[config.mk]
export PLATFORM = asap7
export DESIGN_NAME = vga_pattern_source
export DESIGN_NICKNAME = d
export VERILOG_FILES = /design/src/rtl/vga_timing_pkg.sv /design/src/rtl/vga_timing.sv /design/src/rtl/vga_pattern_source.sv
export SDC_FILE = /design/constraint.sdc
export NUM_CORES = 1
export LEC_CHECK = 0
export ABC_CLOCK_PERIOD_IN_PS = 1270
export BUFFER_PORTS_ARGS = -buffer_cell BUFx2_ASAP7_75t_R
export CAP_MARGIN = 15
export CORE_UTILIZATION = 60
export CORNER = TC
export CTS_CLUSTER_DIAMETER = 50
export DETAILED_ROUTE_END_ITERATION = 10
export GPL_TIMING_DRIVEN = 0
export PLACE_DENSITY = 0.81
export SYNTH_ARGS = -nofsm -noshare
export SYNTH_HDL_FRONTEND = slang
export SYNTH_SLANG_ARGS = --single-unit
export TNS_END_PERCENT = 30
[constraint.sdc]
# times in ps, capacitances in fF
create_clock -name VGA_CLK -period 1270 [get_ports VGA_CLK]
set_input_delay 254 -clock VGA_CLK [delete_from_list [all_inputs] [get_ports VGA_CLK]]
set_output_delay 254 -clock VGA_CLK [all_outputs]
set_load 1 [all_outputs]
[src/rtl/vga_timing_pkg.sv]
// Shared constants, pattern encoding and the colour-bar table for the
// synthetic VGA source.
package vga_timing_pkg;

  localparam int WIDTH  = 800;
  localparam int HEIGHT = 480;
  localparam int H_FP   = 40;
  localparam int H_SYNC = 48;
  localparam int H_BP   = 40;
  localparam int V_FP   = 13;
  localparam int V_SYNC = 3;
  localparam int V_BP   = 29;
  localparam int BOX    = 32;

  localparam int H_TOTAL      = WIDTH + H_FP + H_SYNC + H_BP;
  localparam int V_TOTAL      = HEIGHT + V_FP + V_SYNC + V_BP;
  localparam int H_SYNC_START = WIDTH + H_FP;
  localparam int H_SYNC_END   = H_SYNC_START + H_SYNC;
  localparam int V_SYNC_START = HEIGHT + V_FP;
  localparam int V_SYNC_END   = V_SYNC_START + V_SYNC;

  // Counters are kept 10 bits wide so the ramp can always take h_cnt[9:2].
  localparam int CNT_W = 10;

  typedef enum logic [1:0] {
    PAT_BARS    = 2'd0,
    PAT_RAMP    = 2'd1,
    PAT_CHECKER = 2'd2,
    PAT_BOX     = 2'd3
  } pattern_t;

  typedef struct packed {
    logic [7:0] r;
    logic [7:0] g;
    logic [7:0] b;
  } rgb_t;

  localparam logic [0:7][23:0] BAR_TABLE = {
    24'hFFFFFF, 24'hFFFF00, 24'h00FFFF, 24'h00FF00,
    24'hFF00FF, 24'hFF0000, 24'h0000FF, 24'h000000
  };

endpackage

[src/rtl/vga_timing.sv]
// Horizontal/vertical counters with combinational sync, blank and
// end-of-frame decode of the current counter state.
module vga_timing #(
  parameter int WIDTH  = vga_timing_pkg::WIDTH,
  parameter int HEIGHT = vga_timing_pkg::HEIGHT,
  parameter int H_FP   = vga_timing_pkg::H_FP,
  parameter int H_SYNC = vga_timing_pkg::H_SYNC,
  parameter int H_BP   = vga_timing_pkg::H_BP,
  parameter int V_FP   = vga_timing_pkg::V_FP,
  parameter int V_SYNC = vga_timing_pkg::V_SYNC,
  parameter int V_BP   = vga_timing_pkg::V_BP
) (
  input  logic                             clk,
  input  logic                             rst_n,
  output logic [vga_timing_pkg::CNT_W-1:0] h_cnt,
  output logic [vga_timing_pkg::CNT_W-1:0] v_cnt,
  output logic                             hs_n,
  output logic                             vs_n,
  output logic                             blank_n,
  output logic                             first_pixel,
  output logic                             end_of_frame
);
  import vga_timing_pkg::*;

  localparam logic [CNT_W-1:0] H_LAST   = CNT_W'(WIDTH + H_FP + H_SYNC + H_BP - 1);
  localparam logic [CNT_W-1:0] V_LAST   = CNT_W'(HEIGHT + V_FP + V_SYNC + V_BP - 1);
  localparam logic [CNT_W-1:0] HS_START = CNT_W'(WIDTH + H_FP);
  localparam logic [CNT_W-1:0] HS_END   = CNT_W'(WIDTH + H_FP + H_SYNC);
  localparam logic [CNT_W-1:0] VS_START = CNT_W'(HEIGHT + V_FP);
  localparam logic [CNT_W-1:0] VS_END   = CNT_W'(HEIGHT + V_FP + V_SYNC);
  localparam logic [CNT_W-1:0] H_ACT    = CNT_W'(WIDTH);
  localparam logic [CNT_W-1:0] V_ACT    = CNT_W'(HEIGHT);

  logic [CNT_W-1:0] h_cnt_q, h_cnt_d;
  logic [CNT_W-1:0] v_cnt_q, v_cnt_d;
  logic             end_of_line;

  always_comb begin
    end_of_line  = (h_cnt_q == H_LAST);
    end_of_frame = end_of_line && (v_cnt_q == V_LAST);
    h_cnt_d      = end_of_line ? '0 : h_cnt_q + CNT_W'(1);
    v_cnt_d      = v_cnt_q;
    if (end_of_frame) begin
      v_cnt_d = '0;
    end else if (end_of_line) begin
      v_cnt_d = v_cnt_q + CNT_W'(1);
    end
  end

  always_ff @(posedge clk or negedge rst_n) begin
    if (!rst_n) begin
      h_cnt_q <= '0;
      v_cnt_q <= '0;
    end else begin
      h_cnt_q <= h_cnt_d;
      v_cnt_q <= v_cnt_d;
    end
  end

  assign h_cnt       = h_cnt_q;
  assign v_cnt       = v_cnt_q;
  assign hs_n        = !((h_cnt_q >= HS_START) && (h_cnt_q < HS_END));
  assign vs_n        = !((v_cnt_q >= VS_START) && (v_cnt_q < VS_END));
  assign blank_n     = (h_cnt_q < H_ACT) && (v_cnt_q < V_ACT);
  assign first_pixel = (h_cnt_q == '0) && (v_cnt_q == '0);

endmodule

[src/rtl/vga_pattern_source.sv]
// Synthetic VGA source: timing generator plus a frame-latched pattern
// select and a single registered output stage for colour and sync.
module vga_pattern_source #(
  parameter int WIDTH  = vga_timing_pkg::WIDTH,
  parameter int HEIGHT = vga_timing_pkg::HEIGHT,
  parameter int H_FP   = vga_timing_pkg::H_FP,
  parameter int H_SYNC = vga_timing_pkg::H_SYNC,
  parameter int H_BP   = vga_timing_pkg::H_BP,
  parameter int V_FP   = vga_timing_pkg::V_FP,
  parameter int V_SYNC = vga_timing_pkg::V_SYNC,
  parameter int V_BP   = vga_timing_pkg::V_BP,
  parameter int BOX    = vga_timing_pkg::BOX
) (
  input  logic        VGA_CLK,
  input  logic        reset_n,
  input  logic [1:0]  pattern,
  output logic [7:0]  oVGA_R,
  output logic [7:0]  oVGA_G,
  output logic [7:0]  oVGA_B,
  output logic        oVGA_HS,
  output logic        oVGA_VS,
  output logic        oVGA_SYNC_N,
  output logic        oVGA_BLANK_N,
  output logic        frame_start,
  output logic [15:0] frame_count
);
  import vga_timing_pkg::*;

  localparam logic [CNT_W-1:0] BAR_W      = CNT_W'(WIDTH / 8);
  localparam logic [CNT_W-1:0] BOX_C      = CNT_W'(BOX);
  localparam logic [CNT_W-1:0] BOX_X_LAST = CNT_W'(WIDTH - BOX);
  localparam logic [CNT_W-1:0] BOX_Y0     = CNT_W'(HEIGHT / 2 - BOX / 2);
  localparam logic [CNT_W-1:0] BOX_Y1     = CNT_W'(HEIGHT / 2 + BOX / 2);
  localparam rgb_t             WHITE      = 24'hFFFFFF;
  localparam rgb_t             BLACK      = 24'h000000;
  localparam rgb_t             BOX_BG     = 24'h000080;

  logic [CNT_W-1:0] h_cnt, v_cnt;
  logic             hs_n, vs_n, blank_n, first_pixel, end_of_frame;

  pattern_t         pat_q, pat_d, pat_cur;
  logic [CNT_W-1:0] box_x_q, box_x_d;
  logic [15:0]      frame_count_q, frame_count_d;
  rgb_t             rgb_q, rgb_d, pixel;
  logic             hs_q, hs_d, vs_q, vs_d, blank_n_q, blank_n_d;
  logic             frame_start_q, frame_start_d;
  logic [2:0]       bar_idx;
  logic             in_box;

  vga_timing #(
    .WIDTH  (WIDTH),
    .HEIGHT (HEIGHT),
    .H_FP   (H_FP),
    .H_SYNC (H_SYNC),
    .H_BP   (H_BP),
    .V_FP   (V_FP),
    .V_SYNC (V_SYNC),
    .V_BP   (V_BP)
  ) u_timing (
    .clk          (VGA_CLK),
    .rst_n        (reset_n),
    .h_cnt        (h_cnt),
    .v_cnt        (v_cnt),
    .hs_n         (hs_n),
    .vs_n         (vs_n),
    .blank_n      (blank_n),
    .first_pixel  (first_pixel),
    .end_of_frame (end_of_frame)
  );

  // Pixel (0,0) uses the live select so the whole frame sees the same pattern.
  always_comb begin
    pat_cur = first_pixel ? pattern_t'(pattern) : pat_q;
    pat_d   = pat_cur;
    bar_idx = 3'(h_cnt / BAR_W);
    in_box  = (h_cnt >= box_x_q) && (h_cnt < box_x_q + BOX_C) &&
              (v_cnt >= BOX_Y0) && (v_cnt < BOX_Y1);
    case (pat_cur)
      PAT_BARS:    pixel = rgb_t'(BAR_TABLE[bar_idx]);
      PAT_RAMP:    pixel = {h_cnt[9:2], h_cnt[9:2], h_cnt[9:2]};
      PAT_CHECKER: pixel = (h_cnt[4] ^ v_cnt[4]) ? WHITE : BLACK;
      PAT_BOX:     pixel = in_box ? WHITE : BOX_BG;
      default:     pixel = BLACK;
    endcase
    rgb_d         = blank_n ? pixel : BLACK;
    hs_d          = hs_n;
    vs_d          = vs_n;
    blank_n_d     = blank_n;
    frame_start_d = first_pixel;
  end

  always_comb begin
    box_x_d       = box_x_q;
    frame_count_d = frame_count_q;
    if (end_of_frame) begin
      box_x_d       = (box_x_q == BOX_X_LAST) ? '0 : box_x_q + CNT_W'(1);
      frame_count_d = frame_count_q + 16'd1;
    end
  end

  always_ff @(posedge VGA_CLK or negedge reset_n) begin
    if (!reset_n) begin
      pat_q         <= PAT_BARS;
      box_x_q       <= '0;
      frame_count_q <= '0;
      rgb_q         <= BLACK;
      hs_q          <= 1'b1;
      vs_q          <= 1'b1;
      blank_n_q     <= 1'b0;
      frame_start_q <= 1'b0;
    end else begin
      pat_q         <= pat_d;
      box_x_q       <= box_x_d;
      frame_count_q <= frame_count_d;
      rgb_q         <= rgb_d;
      hs_q          <= hs_d;
      vs_q          <= vs_d;
      blank_n_q     <= blank_n_d;
      frame_start_q <= frame_start_d;
    end
  end

  assign oVGA_R       = rgb_q.r;
  assign oVGA_G       = rgb_q.g;
  assign oVGA_B       = rgb_q.b;
  assign oVGA_HS      = hs_q;
  assign oVGA_VS      = vs_q;
  assign oVGA_SYNC_N  = 1'b0;
  assign oVGA_BLANK_N = blank_n_q;
  assign frame_start  = frame_start_q;
  assign frame_count  = frame_count_q;

endmodule

# Yosys cells after proc, flatten, opt, wreduce, memory -nomap -nowiden
# Memory sizes are Yosys's and may differ from the RTL's.
# Cells that the tools add are included.
# W data, S select, Z words.
# word_totals
mem_bits_ro	192
regBits	76
n_memories	1
inputBits	4
out_inout_bits	45
elab_cells	63
# mem_list
memory	depth	width	read_ports	rd_ports_with_merged_regs	wr	line	source
(name not given)	8	24	1	0	0	vga_pattern_source.sv:79	PAT_BARS: pixel = rgb_t'(BAR_TABLE[bar_idx]);
# classes
reduce_logical	14
n_eq_ne	6
n_mux	11
div_mod_pow	1
bitwise_logic	2
magnitude_cmp	11
n_addsub	5
# op_table
cell	count
$mux W24	5
$pmux W24 S4	1
$mux W10	4
$add A10 B1 Y10 const B	3
$eq A10 B10 Y1 const B	3
$lt A10 B9 Y1 const B	3
$logic_not A10 Y1	2
$lt A10 B10 Y1 const B	2
$add A16 B1 Y16 const B	1
$add A10 B6 Y10 const B	1
$div A10 B7 Y10 const B	1
$ge A10 B10 Y1	1
$ge A10 B10 Y1 const B	1
$ge A10 B8 Y1 const B	1
$ge A10 B9 Y1 const B	1
$lt A10 B10 Y1	1
$logic_and A1 B1 Y1	8
$eq A2 B2 Y1 const B	2
$ge A4 B4 Y1 const B	1
$not A3 Y4	1
$eq A2 B1 Y1 const B	1
$logic_not A1 Y1	2
$logic_not A2 Y1	1
$mux W2	1
2 further kinds	2

# Depth between registers and ports, before layout
# Gate-level depths: netlist (run 1).
# depth
depth_word	8
depth_mapped	13
depth_no_buf	10

# Hierarchy
# A second synthesis (run 1) with hierarchy kept.
# hier_totals
hier_cells	453
hier_area_um2	63.525
# by_module_without_submodules
module	instances	area_each_um2	cells_each	seq_area_each_um2
vga_pattern_source	1	47.166	337	21.228
vga_timing	1	16.359	116	7.582

# Least setup slack after synthesis (run 1)
# No wires, ideal clock.
# synth_timing
kind	register to register
start	register u_timing.h_cnt_q[2] (netlist: u_timing.h_cnt[2])
end	register frame_count_q[15] (netlist: frame_count[15])
required_time_ps	1261.4
stages_incl_launch_ff	13
setup_ps	8.6
period_less_slack_ps	488.2
t_arrival_ps	479.6
path_slack_ps	781.8
n_path_buf	3
cell_sequence	DFFASRHQNx1 > BUFx6f > OR5x1 > OR3x1 > BUFx3 > OR3x1 > BUFx3 > OR5x1 > OR4x1 > OR3x1 > OR5x1 > NOR2x1 > XNOR2x2
# synth_between
elab_chain_len	2
# synth_lines
item	line	source
from (decl)	vga_timing.sv:34	logic [CNT_W-1:0] h_cnt_q, h_cnt_d;
from (signal assigned)	vga_timing.sv:55	h_cnt_q <= h_cnt_d;
$eq A10 B10 Y1	vga_timing.sv:39	end_of_line = (h_cnt_q == H_LAST);
$logic_and A1 B1 Y1	vga_timing.sv:40	end_of_frame = end_of_line && (v_cnt_q == V_LAST);
to (signal assigned)	vga_pattern_source.sv:114	frame_count_q <= frame_count_d;
to (decl)	vga_pattern_source.sv:43	logic [15:0] frame_count_q, frame_count_d;
# No other way between the ends.
# A chain may end at the register's enable or synchronous reset.

# Worst setup path in the final report (run 1)
# layout_timing
start	register u_timing.h_cnt_q[3] (netlist: u_timing.h_cnt[3])
end	register frame_count_q[15] (netlist: frame_count[15])
# The elaborated chain is that of the path after synthesis.

==> results of run 1 <==
## logic make-up after synthesis
family	after synthesis	share of synthesized area
and+or+nand+nor	145	0.2124
AOI/OAI and AO/OA	87	0.1624
buffers and inverters	97	0.08028
other	2	0.001365
DFF	76	0.4494
xor gates and xnor gates	36	0.09006
adders and majority gates	2	0.004094
## layer usage
layer | vias up | GRT usage | share of wire
M1 | 1685 | - | -
M2 | 2415 | 0.1950 | 0.35
M3 | 253 | 0.1970 | 0.52
M4 | 36 | 0.02513 | 0.098
M5 | 0 | 0.03527 | 0.031
M6 | 0 | 0 | 0
M7 | - | 0 | 0
## layout by cell type, fill, tap and decap left out, types with 4 or more instances in the layout
cell type    netlist  routed
XNOR2x2           32      32
OR5x1             12      12
OA211x2            8       8
TIEHIx1            1      76
NAND2x1           12      12
OA21x2            12      12
AOI21x1           27      27
NOR2x1            15      15
AO221x1            4       4
AO21x1            13      13
OR4x1              7       7
DFFASRHQNx1       76      76
OR2x2             12      12
BUFx2             21      78
AND2x2            22      22
XOR2x2             4       4
OAI21x1            9       9
OR3x1             34      34
AND3x1            15      15
AND4x1            11      11
INVx1             72      72
## per-stage QoR
| step | util | setup slack, ps |
|---|---|---|
| 2_1_floorplan | - | 781.8 |
| 3_3_place_gp | 0.7119 | 749.5 |
| 3_5_place_dp | 0.7182 | 743.9 |
| 4_1_cts | 0.7341 | 737.9 |
| 5_1_grt | 0.7341 | 727.8 |
| 6_report | 0.7341 | 732.2 |
## path summary, 6_finish.rpt
check                                  startpoint                end  slack, ps  cells past startpoint
worst max-delay path            u_timing.h_cnt[3]    frame_count[15]        732                     11
worst min-delay path            u_timing.h_cnt[0]  u_timing.h_cnt[0]         65                      0
worst max register to register  u_timing.h_cnt[3]    frame_count[15]        732                     11
worst min register to register  u_timing.h_cnt[0]  u_timing.h_cnt[0]         65                      0
max in group asynchronous                 reset_n            oVGA_HS        974                      2
min in group asynchronous                 reset_n     frame_count[5]        194                      1
## worst register-to-register path, delay by kind of cell (launching register included)
family | cells | stage delay, ps
buffers and inverters | 2 | 53
and+or+nand+nor | 8 | 352
xor gates and xnor gates | 1 | 25
DFF | 1 | 92
## state kept, by name, indices dropped and copies added, names as in the netlist, 2 cells and up
signal and flops:
frame_count 16, box_x_q 10, u_timing.h_cnt 10, u_timing.v_cnt 10, oVGA_B 8, oVGA_G 8, oVGA_R 8, pat_q 2
## where the power goes
part	switching (uW)	internal (uW)	leakage, uW
Combinational	6.58	4.29	0.0478
Sequential	0.513	47.7	0.0121
Clock	24.1	19.8	0.00191
## cell type report
cell class | instances | area share
clock buffer | 14 | 0.01938
tie | 77 | 0.04476
sequential | 76 | 0.3829
tap | 74 | 0.02868
clock inverter | 2 | 0.002325
buffer | 25 | 0.02655
timing repair buffer | 49 | 0.05406
inverter | 72 | 0.04185
multi-input combinational | 270 | 0.3995
==> results.tsv, run 1 <==
stage	metric	value	unit
synth	syn_inst	445	
cells_and_area	fill_cells	484	
timing	hold_viol_final	0	
synth	yosysTopAreaCellShare	0.4494	
timing	period_share	0.4235	
floorplan	die_w	12.34	um
setup_path	crit_chain	OR5x1 -> OR3x1 -> BUFx3 -> OR3x1 -> BUFx3 -> OR5x1 -> OR4x1 -> OR3x1 -> OR5x1 -> NOR2x1 -> XNOR2x2	
clocking	hold_buffers	0	
setup_path	startpoint_type	flip-flop	
clocking	htree_levels	3	
setup_path	worstSetupPathType	flip-flop to flip-flop	
cells_and_area	instances_no_fill	659	
global_route	grt_pass1_wl	1843	um
synth	ys_types	36	
timing	rsz0062_at_grt	false	
timing	whs	64.88	ps
floorplan	initial_core_util	0.6255	
placement	dpl_cell_area	73.61	um2
synth	synth_area_leader_cell	DFFASRHQNx1	
floorplan	ios	49	
clocking	path_clk_slew	37	ps
detailed_routing	wl_per_cell	1.653	um
setup_path	arrival	587	ps
setup_path	endpoint_kind	flip-flop	
cells_and_area	syn_to_final_growth	17.38	%
synth	seq_area_frac_synth	0.4494	
timing	setup_viol	0	
pwr	power_density	1370	nW/um2
clocking	cts_buffers	9	
global_route	grt_max_degree	34	
setup_path	max_stage_delay	92	ps
timing	period_needed	537.8	ps
floorplan	coreArea	102.5	um2
timing	clock_skew	5.803	ps
cells_and_area	multi_input_area	30.06	um2
setup_path	critPathTopFamily	simple AND/OR/NAND/NOR gates	
pwr	leakagePower	0.06175	uW
clocking	cts_setup_buffers	0	
detailed_routing	num_vias	4389	
floorplan	core.rowCount	37	
synth	ys.warnings.count	1	
synth	ys_ff_latch	76	
synth	synthTopCellsByCount	76 x DFFASRHQNx1, 72 x INVx1, 34 x OR3x1	
setup_path	slowest_stage	DFFASRHQNx1	
detailed_routing	drt_iter0_drc	101	
synth	avgSynthCellArea	0.1441	um2
clocking	clock-root-buffer	BUFx2	
synth	synth_most_common_cell	DFFASRHQNx1	
detailed_routing	vias_per_cell	6.660	
clocking	clockBufferDepth	2	
detailed_routing	wl_m2	377	um
global_route	grt_pass1_vias	4073	
placement	place_congestion	0.5725	
synth	ys.flop_type	DFFASRHQNx1	
timing	fin_setup_tns	0	ps
cells_and_area	antennaDiodeCount	0	
floorplan	die_h	12.34	um
cells_and_area	drive_above_1_share	0.3214	
detailed_routing	antenna_left	0	
detailed_routing	first_pass_iters	4	
cells_and_area	regArea	28.81	um2
setup_path	crit_fanout	10	
pwr	total_power	103.1	uW
clocking	post_cts_resized	0	
floorplan	die-area	152.2	um2
detailed_routing	wl_m3	570	um
synth	async_flop_share	1.000	
pwr	peakVddDrop	0.7545	mV
global_route	overflow	0	
placement	dp_hpwl	838.7	um
job	cap_violations	0	
timing	max-slew-margin-rel	0.6689	
clocking	cts_num_sinks	76	
timing	fmax	1.859	GHz
clocking	cts_tree	built	
setup_path	crit_buf_inv	2	
detailed_routing	routed_wl	1089	um
timing	worst_pin_slew	105.9	ps
cells_and_area	final_area	75.25	um2
cells_and_area	nets	584	
worst_hold_path	hp-class	flip-flop to flip-flop	
run_status	status	finished clean	
global_route	grt_util_all_layers	0.09243	
synth	synth_area_leaders	DFFASRHQNx1 45%, XNOR2x2 8.0%, INVx1 4.9%	
synth	syn_area	64.11	um2
timing	slew_violations	0	
setup_path	crit_required	1319	ps
placement	io_buffers	47	
detailed_routing	routed-wl-m4	107	um
placement	numPlacedInstances	643	
detailed_routing	drc	0	
clocking	worstSkewPairLatency	66	ps
Power figures use the tool's default switching activity.
==> run 2: changes to the inputs <==
--- a/config.mk
+++ b/config.mk
@@ -5,7 +5,7 @@
 export SDC_FILE = /design/constraint.sdc
 export NUM_CORES = 1
 export LEC_CHECK = 0
-export ABC_CLOCK_PERIOD_IN_PS = 1270
+export ABC_CLOCK_PERIOD_IN_PS = 530
 export BUFFER_PORTS_ARGS = -buffer_cell BUFx2_ASAP7_75t_R
 export CAP_MARGIN = 15
 export CORE_UTILIZATION = 60
==> constraint.sdc (replaced) <==
# times in ps, capacitances in fF
create_clock -name VGA_CLK -period 530 [get_ports VGA_CLK]
set_input_delay 106 -clock VGA_CLK [delete_from_list [all_inputs] [get_ports VGA_CLK]]
set_output_delay 106 -clock VGA_CLK [all_outputs]
set_load 1 [all_outputs]
==> run 2 against run 1 <==
  * Count of clock-buffer cells in the layout stayed put
  * Critical endpoint unchanged
  * Critical path type unchanged
  * Clock skew increased by 0.25 ps
  * Cell count up 0.91%
  * Highest routed layer unchanged
==> results.tsv, run 2 (same netlist as run 1, synthesis figures left out) <==
stage	metric	value	unit	change
placement	dp_hpwl	838.7	um	unchanged
detailed_routing	first_pass_iters	4		unchanged
timing	period_share	0.9824		was 0.4235
global_route	grt_max_degree	34		unchanged
pwr	total_power	246.7	uW	was 103.1 uW
detailed_routing	drc	0		unchanged
pwr	switching_power	74.59	uW	was 31.18 uW
clocking	cts_tree	built		unchanged
placement	io_buffers	47		unchanged
detailed_routing	antenna_left	0		unchanged
floorplan	die-area	152.2	um2	unchanged
timing	clock_skew	6.052	ps	was 5.803 ps
global_route	overflow	0		unchanged
clocking	clock-root-buffer	BUFx2		unchanged
pwr	clkPwrFrac	0.426		about the same
clocking	htree_levels	3		unchanged
timing	setup_viol	0		unchanged
setup_path	worstSetupPathType	flip-flop to flip-flop		unchanged
detailed_routing	routed-wl-m4	110	um	was 107 um
setup_path	max_stage_delay	67	ps	was 92 ps
timing	max-slew-margin-rel	0.6745		was 0.6689
setup_path	slowest_stage	DFFASRHQNx1		unchanged
global_route	grt_util_all_layers	0.09294		was 0.09243
setup_path	arrival	570	ps	was 587 ps
run_status	status	finished clean		unchanged
floorplan	core.rowCount	37		unchanged
pwr	power_density	3254	nW/um2	was 1370 nW/um2
pwr	peakVddDrop	1.809	mV	was 0.7545 mV
clocking	hold_buffers	0		unchanged
setup_path	startpoint_type	flip-flop		unchanged
detailed_routing	vias_per_cell	6.611		was 6.660
clocking	clockBufferDepth	2		unchanged
setup_path	critPathTopFamily	simple AND/OR/NAND/NOR gates		unchanged
timing	whs	46.50	ps	was 64.88 ps
setup_path	crit_required	579	ps	was 1319 ps
pwr	leakagePower	0.06320	uW	was 0.06175 uW
timing	fmax	1.921	GHz	was 1.859 GHz
cells_and_area	antennaDiodeCount	0		unchanged
clocking	cts_buffers	9		unchanged
setup_path	crit_buf_inv	3		was 2
floorplan	coreArea	102.5	um2	unchanged
timing	worst_pin_slew	104.1	ps	was 105.9 ps
timing	slew_violations	0		unchanged
clocking	path_clk_slew	37	ps	about the same
cells_and_area	final_cell_mix	78 x BUFx2, 76 x DFFASRHQNx1, 76 x TIEHIx1		unchanged
clocking	cts_num_sinks	76		unchanged
pwr	p_seq_frac	0.468		about the same
detailed_routing	wl_m2	380	um	was 377 um
detailed_routing	wl_per_cell	1.650	um	was 1.653 um
cells_and_area	syn_to_final_growth	18.29	%	was 17.38%
detailed_routing	wl_m3	572	um	was 570 um
cells_and_area	nets	590		was 584
global_route	grt_pass1_vias	4088		was 4073
detailed_routing	highest_layer	M5		unchanged
cells_and_area	drive_above_1_share	0.3283		was 0.3214
clocking	worstSkewPairLatency	66	ps	about the same
setup_path	endpoint_kind	flip-flop		unchanged
detailed_routing	routed_wl	1097	um	was 1089 um
pwr	swShare	0.3023		was 0.3026
detailed_routing	num_vias	4396		was 4389
global_route	grt_pass1_wl	1853	um	was 1843 um
placement	place_congestion	0.5725		unchanged
floorplan	die_h	12.34	um	unchanged
timing	hold_viol_final	0		unchanged
timing	fin_setup_tns	0	ps	unchanged
pwr	internal_power	172.1	uW	was 71.82 uW
job	cap_violations	0		unchanged
cells_and_area	layout_commonest_cell	BUFx2		unchanged
pwr	combPwrFrac	0.106		about the same
timing	rsz0062_at_grt	false		unchanged
cells_and_area	fin_util	0.7398		was 0.7341
setup_path	crit_chain	BUFx6f -> OR5x1 -> OR3x1 -> BUFx6f -> OR3x1 -> BUFx3 -> OR5x1 -> OR4x1 -> OR3x1 -> OR5x1 -> NOR2x1 -> XNOR2x2		was OR5x1 -> OR3x1 -> BUFx3 -> OR3x1 -> BUFx3 -> OR5x1 -> OR4x1 -> OR3x1 -> OR5x1 -> NOR2x1 -> XNOR2x2
floorplan	initial_core_util	0.6255		unchanged
cells_and_area	largest_reg_flops	16		unchanged
setup_path	crit_fanout	10		unchanged
floorplan	die_w	12.34	um	unchanged
timing	period_needed	520.7	ps	was 537.8 ps
floorplan	ios	49		unchanged
detailed_routing	drt_iter0_drc	94		was 101
worst_hold_path	hp-class	primary input to asynchronous set/reset pin		was flip-flop to flip-flop
run 2: cell type report:
class	count	area [um2]
Buffer	25	2.056
Timing Repair Buffer	55	4.593
Multi-Input combinational cell	270	30.06
Fill cell	480	26.67
Tap cell	74	2.158
Sequential cell	76	28.81
Clock buffer	14	1.458
Clock inverter	2	0.1750
Tie cell	77	3.368
Inverter	72	3.149
run 2: worst paths after layout:
check                      slack, ps  cells after the start              start                 to
max                                9                     12  u_timing.h_cnt[2]    frame_count[15]
min                               47                      1            reset_n     frame_count[5]
max reg2reg                        9                     12  u_timing.h_cnt[2]    frame_count[15]
min reg2reg                       64                      0  u_timing.h_cnt[0]  u_timing.h_cnt[0]
max in group asynchronous        383                      2            reset_n            oVGA_HS
min in group VGA_CLK              64                      0  u_timing.h_cnt[0]  u_timing.h_cnt[0]
run 2: timing repair:
action	CTS	global route
pin swaps	0	4
gates resized for setup	0	1
setup endpoints to repair	1	2
setup buffers	1	5
run 2: power groups by stage:
stage / clock (uW) / sequential [uW] / combinational, uW
6_report: 105 / 116 / 26.1
5_1_grt: 112 / 116 / 28.2
2_1_floorplan: 0 / 120 / 15.2
3_5_place_dp: 0 / 120 / 26.1
4_1_cts: 107 / 116 / 26.2
3_3_place_gp: 0 / 120 / 24.3
run 2: per-layer routing:
| layer | vias up | track usage |
|---|---|---|
| M4 | 40 | 0.02513 |
| M5 | 0 | 0.03527 |
| M7 | - | 0 |
| M3 | 254 | 0.1977 |
| M1 | 1697 | - |
| M6 | 0 | 0 |
| M2 | 2405 | 0.1970 |
run 2: per-stage QoR:
step / instance area, um2 / instances / setup slack (ps)
floorplan: 67.39 / 520 / 41.79
global placement: 72.97 / 641 / 9.460
detailed placement: 73.61 / 643 / 3.942
CTS: 75.33 / 660 / 1.076
global route: 75.83 / 665 / 3.714
finish: 75.83 / 665 / 9.349
==> run 3: changes to the inputs <==
--- a/config.mk
+++ b/config.mk
@@ -8,6 +8,7 @@
 export ABC_CLOCK_PERIOD_IN_PS = 530
 export BUFFER_PORTS_ARGS = -buffer_cell BUFx2_ASAP7_75t_R
 export CAP_MARGIN = 15
+export CORE_ASPECT_RATIO = 1.25
 export CORE_UTILIZATION = 60
 export CORNER = TC
 export CTS_CLUSTER_DIAMETER = 50
==> run 3 against run 2 <==
  * Die area rose by 0.17%
  * Critical endpoint unchanged
  * Global-route usage is essentially flat
  * First-iteration DRC count fell by 19%
  * Largest power group is now clock
  * Clock power grew 13%
==> results.tsv, run 3 (same netlist as run 1, synthesis figures left out) <==
stage	metric	value	unit	change
run_status	status	finished clean		unchanged
pwr	clkPwrFrac	0.456		was 0.426
pwr	swShare	0.2946		was 0.3023
timing	worst_pin_slew	104.5	ps	was 104.1 ps
timing	fmax	1.935	GHz	was 1.921 GHz
cells_and_area	largest_reg_flops	16		unchanged
timing	slew_violations	0		unchanged
cells_and_area	drive_above_1_share	0.3271		was 0.3283
detailed_routing	antenna_left	0		unchanged
detailed_routing	wl_per_cell	1.593	um	was 1.650 um
global_route	grt_pass1_vias	4106		was 4088
floorplan	die_h	13.56	um	was 12.34 um
detailed_routing	first_pass_iters	4		unchanged
clocking	worstSkewPairLatency	64	ps	was 66 ps
detailed_routing	num_vias	4304		was 4396
setup_path	crit_required	577	ps	was 579 ps
clocking	htree_levels	3		unchanged
setup_path	crit_buf_inv	3		unchanged
setup_path	worstSetupPathType	flip-flop to flip-flop		unchanged
global_route	overflow	0		unchanged
placement	place_congestion	0.5692		was 0.5725
clocking	path_clk_slew	24	ps	was 37 ps
clocking	cts_tree	built		unchanged
floorplan	initial_core_util	0.6158		was 0.6255
global_route	grt_max_degree	32		was 34
pwr	internal_power	184.4	uW	was 172.1 uW
setup_path	slowest_stage	DFFASRHQNx1		unchanged
pwr	combPwrFrac	0.100		was 0.106
timing	rsz0062_at_grt	false		unchanged
cells_and_area	nets	589		was 590
timing	worst_slack	13.32	ps	was 9.349 ps
setup_path	endpoint_kind	flip-flop		unchanged
timing	setup_viol	0		unchanged
worst_hold_path	hp-class	primary input to asynchronous set/reset pin		unchanged
detailed_routing	vias_per_cell	6.386		was 6.611
global_route	grt_pass1_wl	1833	um	was 1853 um
placement	dp_hpwl	850.6	um	was 838.7 um
timing	period_needed	516.7	ps	was 520.7 ps
placement	io_buffers	47		unchanged
timing	fin_setup_tns	0	ps	unchanged
pwr	switching_power	77.06	uW	was 74.59 uW
timing	hold_viol_final	0		unchanged
cells_and_area	final_area	76.25	um2	was 75.83 um2
pwr	p_seq_frac	0.444		was 0.468
clocking	cts_num_sinks	76		unchanged
clocking	clockBufferDepth	2		unchanged
cells_and_area	regArea	28.81	um2	unchanged
setup_path	r2r_setup_slack	13	ps	was 9 ps
timing	max-slew-margin-rel	0.6735		was 0.6745
setup_path	crit_chain	BUFx6f -> OR5x1 -> OR3x1 -> BUFx3 -> OR3x1 -> BUFx3 -> OR5x1 -> OR4x1 -> OR3x1 -> OR5x1 -> NOR2x1 -> XNOR2x2		was BUFx6f -> OR5x1 -> OR3x1 -> BUFx6f -> OR3x1 -> BUFx3 -> OR5x1 -> OR4x1 -> OR3x1 -> OR5x1 -> NOR2x1 -> XNOR2x2
job	cap_violations	0		unchanged
floorplan	ios	49		unchanged
clocking	clock-root-buffer	BUFx4		was BUFx2
placement	pre_cts_ws	13.21	ps	was 3.942 ps
detailed_routing	drt_iter0_drc	76		was 94
setup_path	critPathTopFamily	simple AND/OR/NAND/NOR gates		unchanged
floorplan	die-area	152.4	um2	was 152.2 um2
floorplan	die_w	11.25	um	was 12.34 um
detailed_routing	drc	0		unchanged
setup_path	arrival	564	ps	was 570 ps
pwr	peakVddDrop	1.795	mV	was 1.809 mV
timing	whs	52.21	ps	was 46.50 ps
setup_path	startpoint	u_timing.h_cnt[2]		unchanged
timing	period_share	0.9749		was 0.9824
cells_and_area	antennaDiodeCount	0		unchanged
setup_path	max_stage_delay	63	ps	was 67 ps
cells_and_area	syn_to_final_growth	18.95	%	was 18.29%
cells_and_area	fill_cells	542		was 480
placement	dpl_cell_area	73.91	um2	was 73.61 um2
setup_path	timing.rr.start	u_timing.h_cnt[2]		unchanged
timing	clock_skew	4.281	ps	was 6.052 ps
setup_path	startpoint_type	flip-flop		unchanged
cells_and_area	multi_input_area	30.06	um2	unchanged
pwr	power_density	3430	nW/um2	was 3254 nW/um2
pwr	leakagePower	0.06330	uW	was 0.06320 uW
cells_and_area	final_cell_mix	76 x DFFASRHQNx1, 76 x TIEHIx1, 72 x INVx1		was 78 x BUFx2, 76 x DFFASRHQNx1, 76 x TIEHIx1
floorplan	coreArea	104.1	um2	was 102.5 um2
setup_path	crit_fanout	10		unchanged
global_route	grt_util_all_layers	0.09287		was 0.09294
cells_and_area	fin_util	0.7325		was 0.7398
clocking	post_cts_resized	0		unchanged
detailed_routing	routed_wl	1074	um	was 1097 um
clocking	cts_buffers	9		unchanged
floorplan	core.rowCount	42		was 37
==> run 3: routing by layer <==
layer	GRT usage	up-vias	wire length [um]
M1	-	1695	-
M2	0.1887	2355	358
M3	0.2069	218	588
M4	0.01939	36	88
M5	0.03650	0	38
M6	0	0	0
M7	0	-	0
==> run 3: per-stage QoR <==
stage / total power (uW) / instances
floorplan: 134.8 / 520
global placement: 144.0 / 651
detailed placement: 145.8 / 653
CTS: 262.3 / 669
global route: 269.8 / 674
finish: 261.5 / 674
==> run 3: path summary, 6_finish.rpt <==
kind                                endpoint  depth (start not counted)
max                          frame_count[15]                         12
min                                oVGA_G[4]                          1
max reg2reg                  frame_count[15]                         12
min reg2reg                u_timing.h_cnt[0]                          1
max in group asynchronous            oVGA_VS                          3
min in group VGA_CLK                pat_q[0]                          3
==> run 3: what timing repair did <==
| action | CTS | global route |
|---|---|---|
| endpoints found under the setup margin | 0 | 1 |
| hold buffers | 0 | 0 |
| setup buffers | 0 | 5 |
==> run 3: final cells by class <==
cell class                 instances  share of cell area
tap                               84             0.03212
clock inverter                     3            0.004015
tie                               77             0.04417
buffer                            25             0.02620
sequential                        76              0.3778
multi-input combinational        270              0.3943
timing repair buffer              54             0.05908
inverter                          72             0.04130
clock buffer                      13             0.02103
==> run 3: power by group through the flow <==
stage / Clock, uW / Combinational (uW) / Sequential, uW
finish: 119 / 26.1 / 116
floorplan: 0 / 15.2 / 120
CTS: 120 / 26.2 / 116
detailed placement: 0 / 26.2 / 120
global placement: 0 / 24.3 / 120
global route: 125 / 28.2 / 116
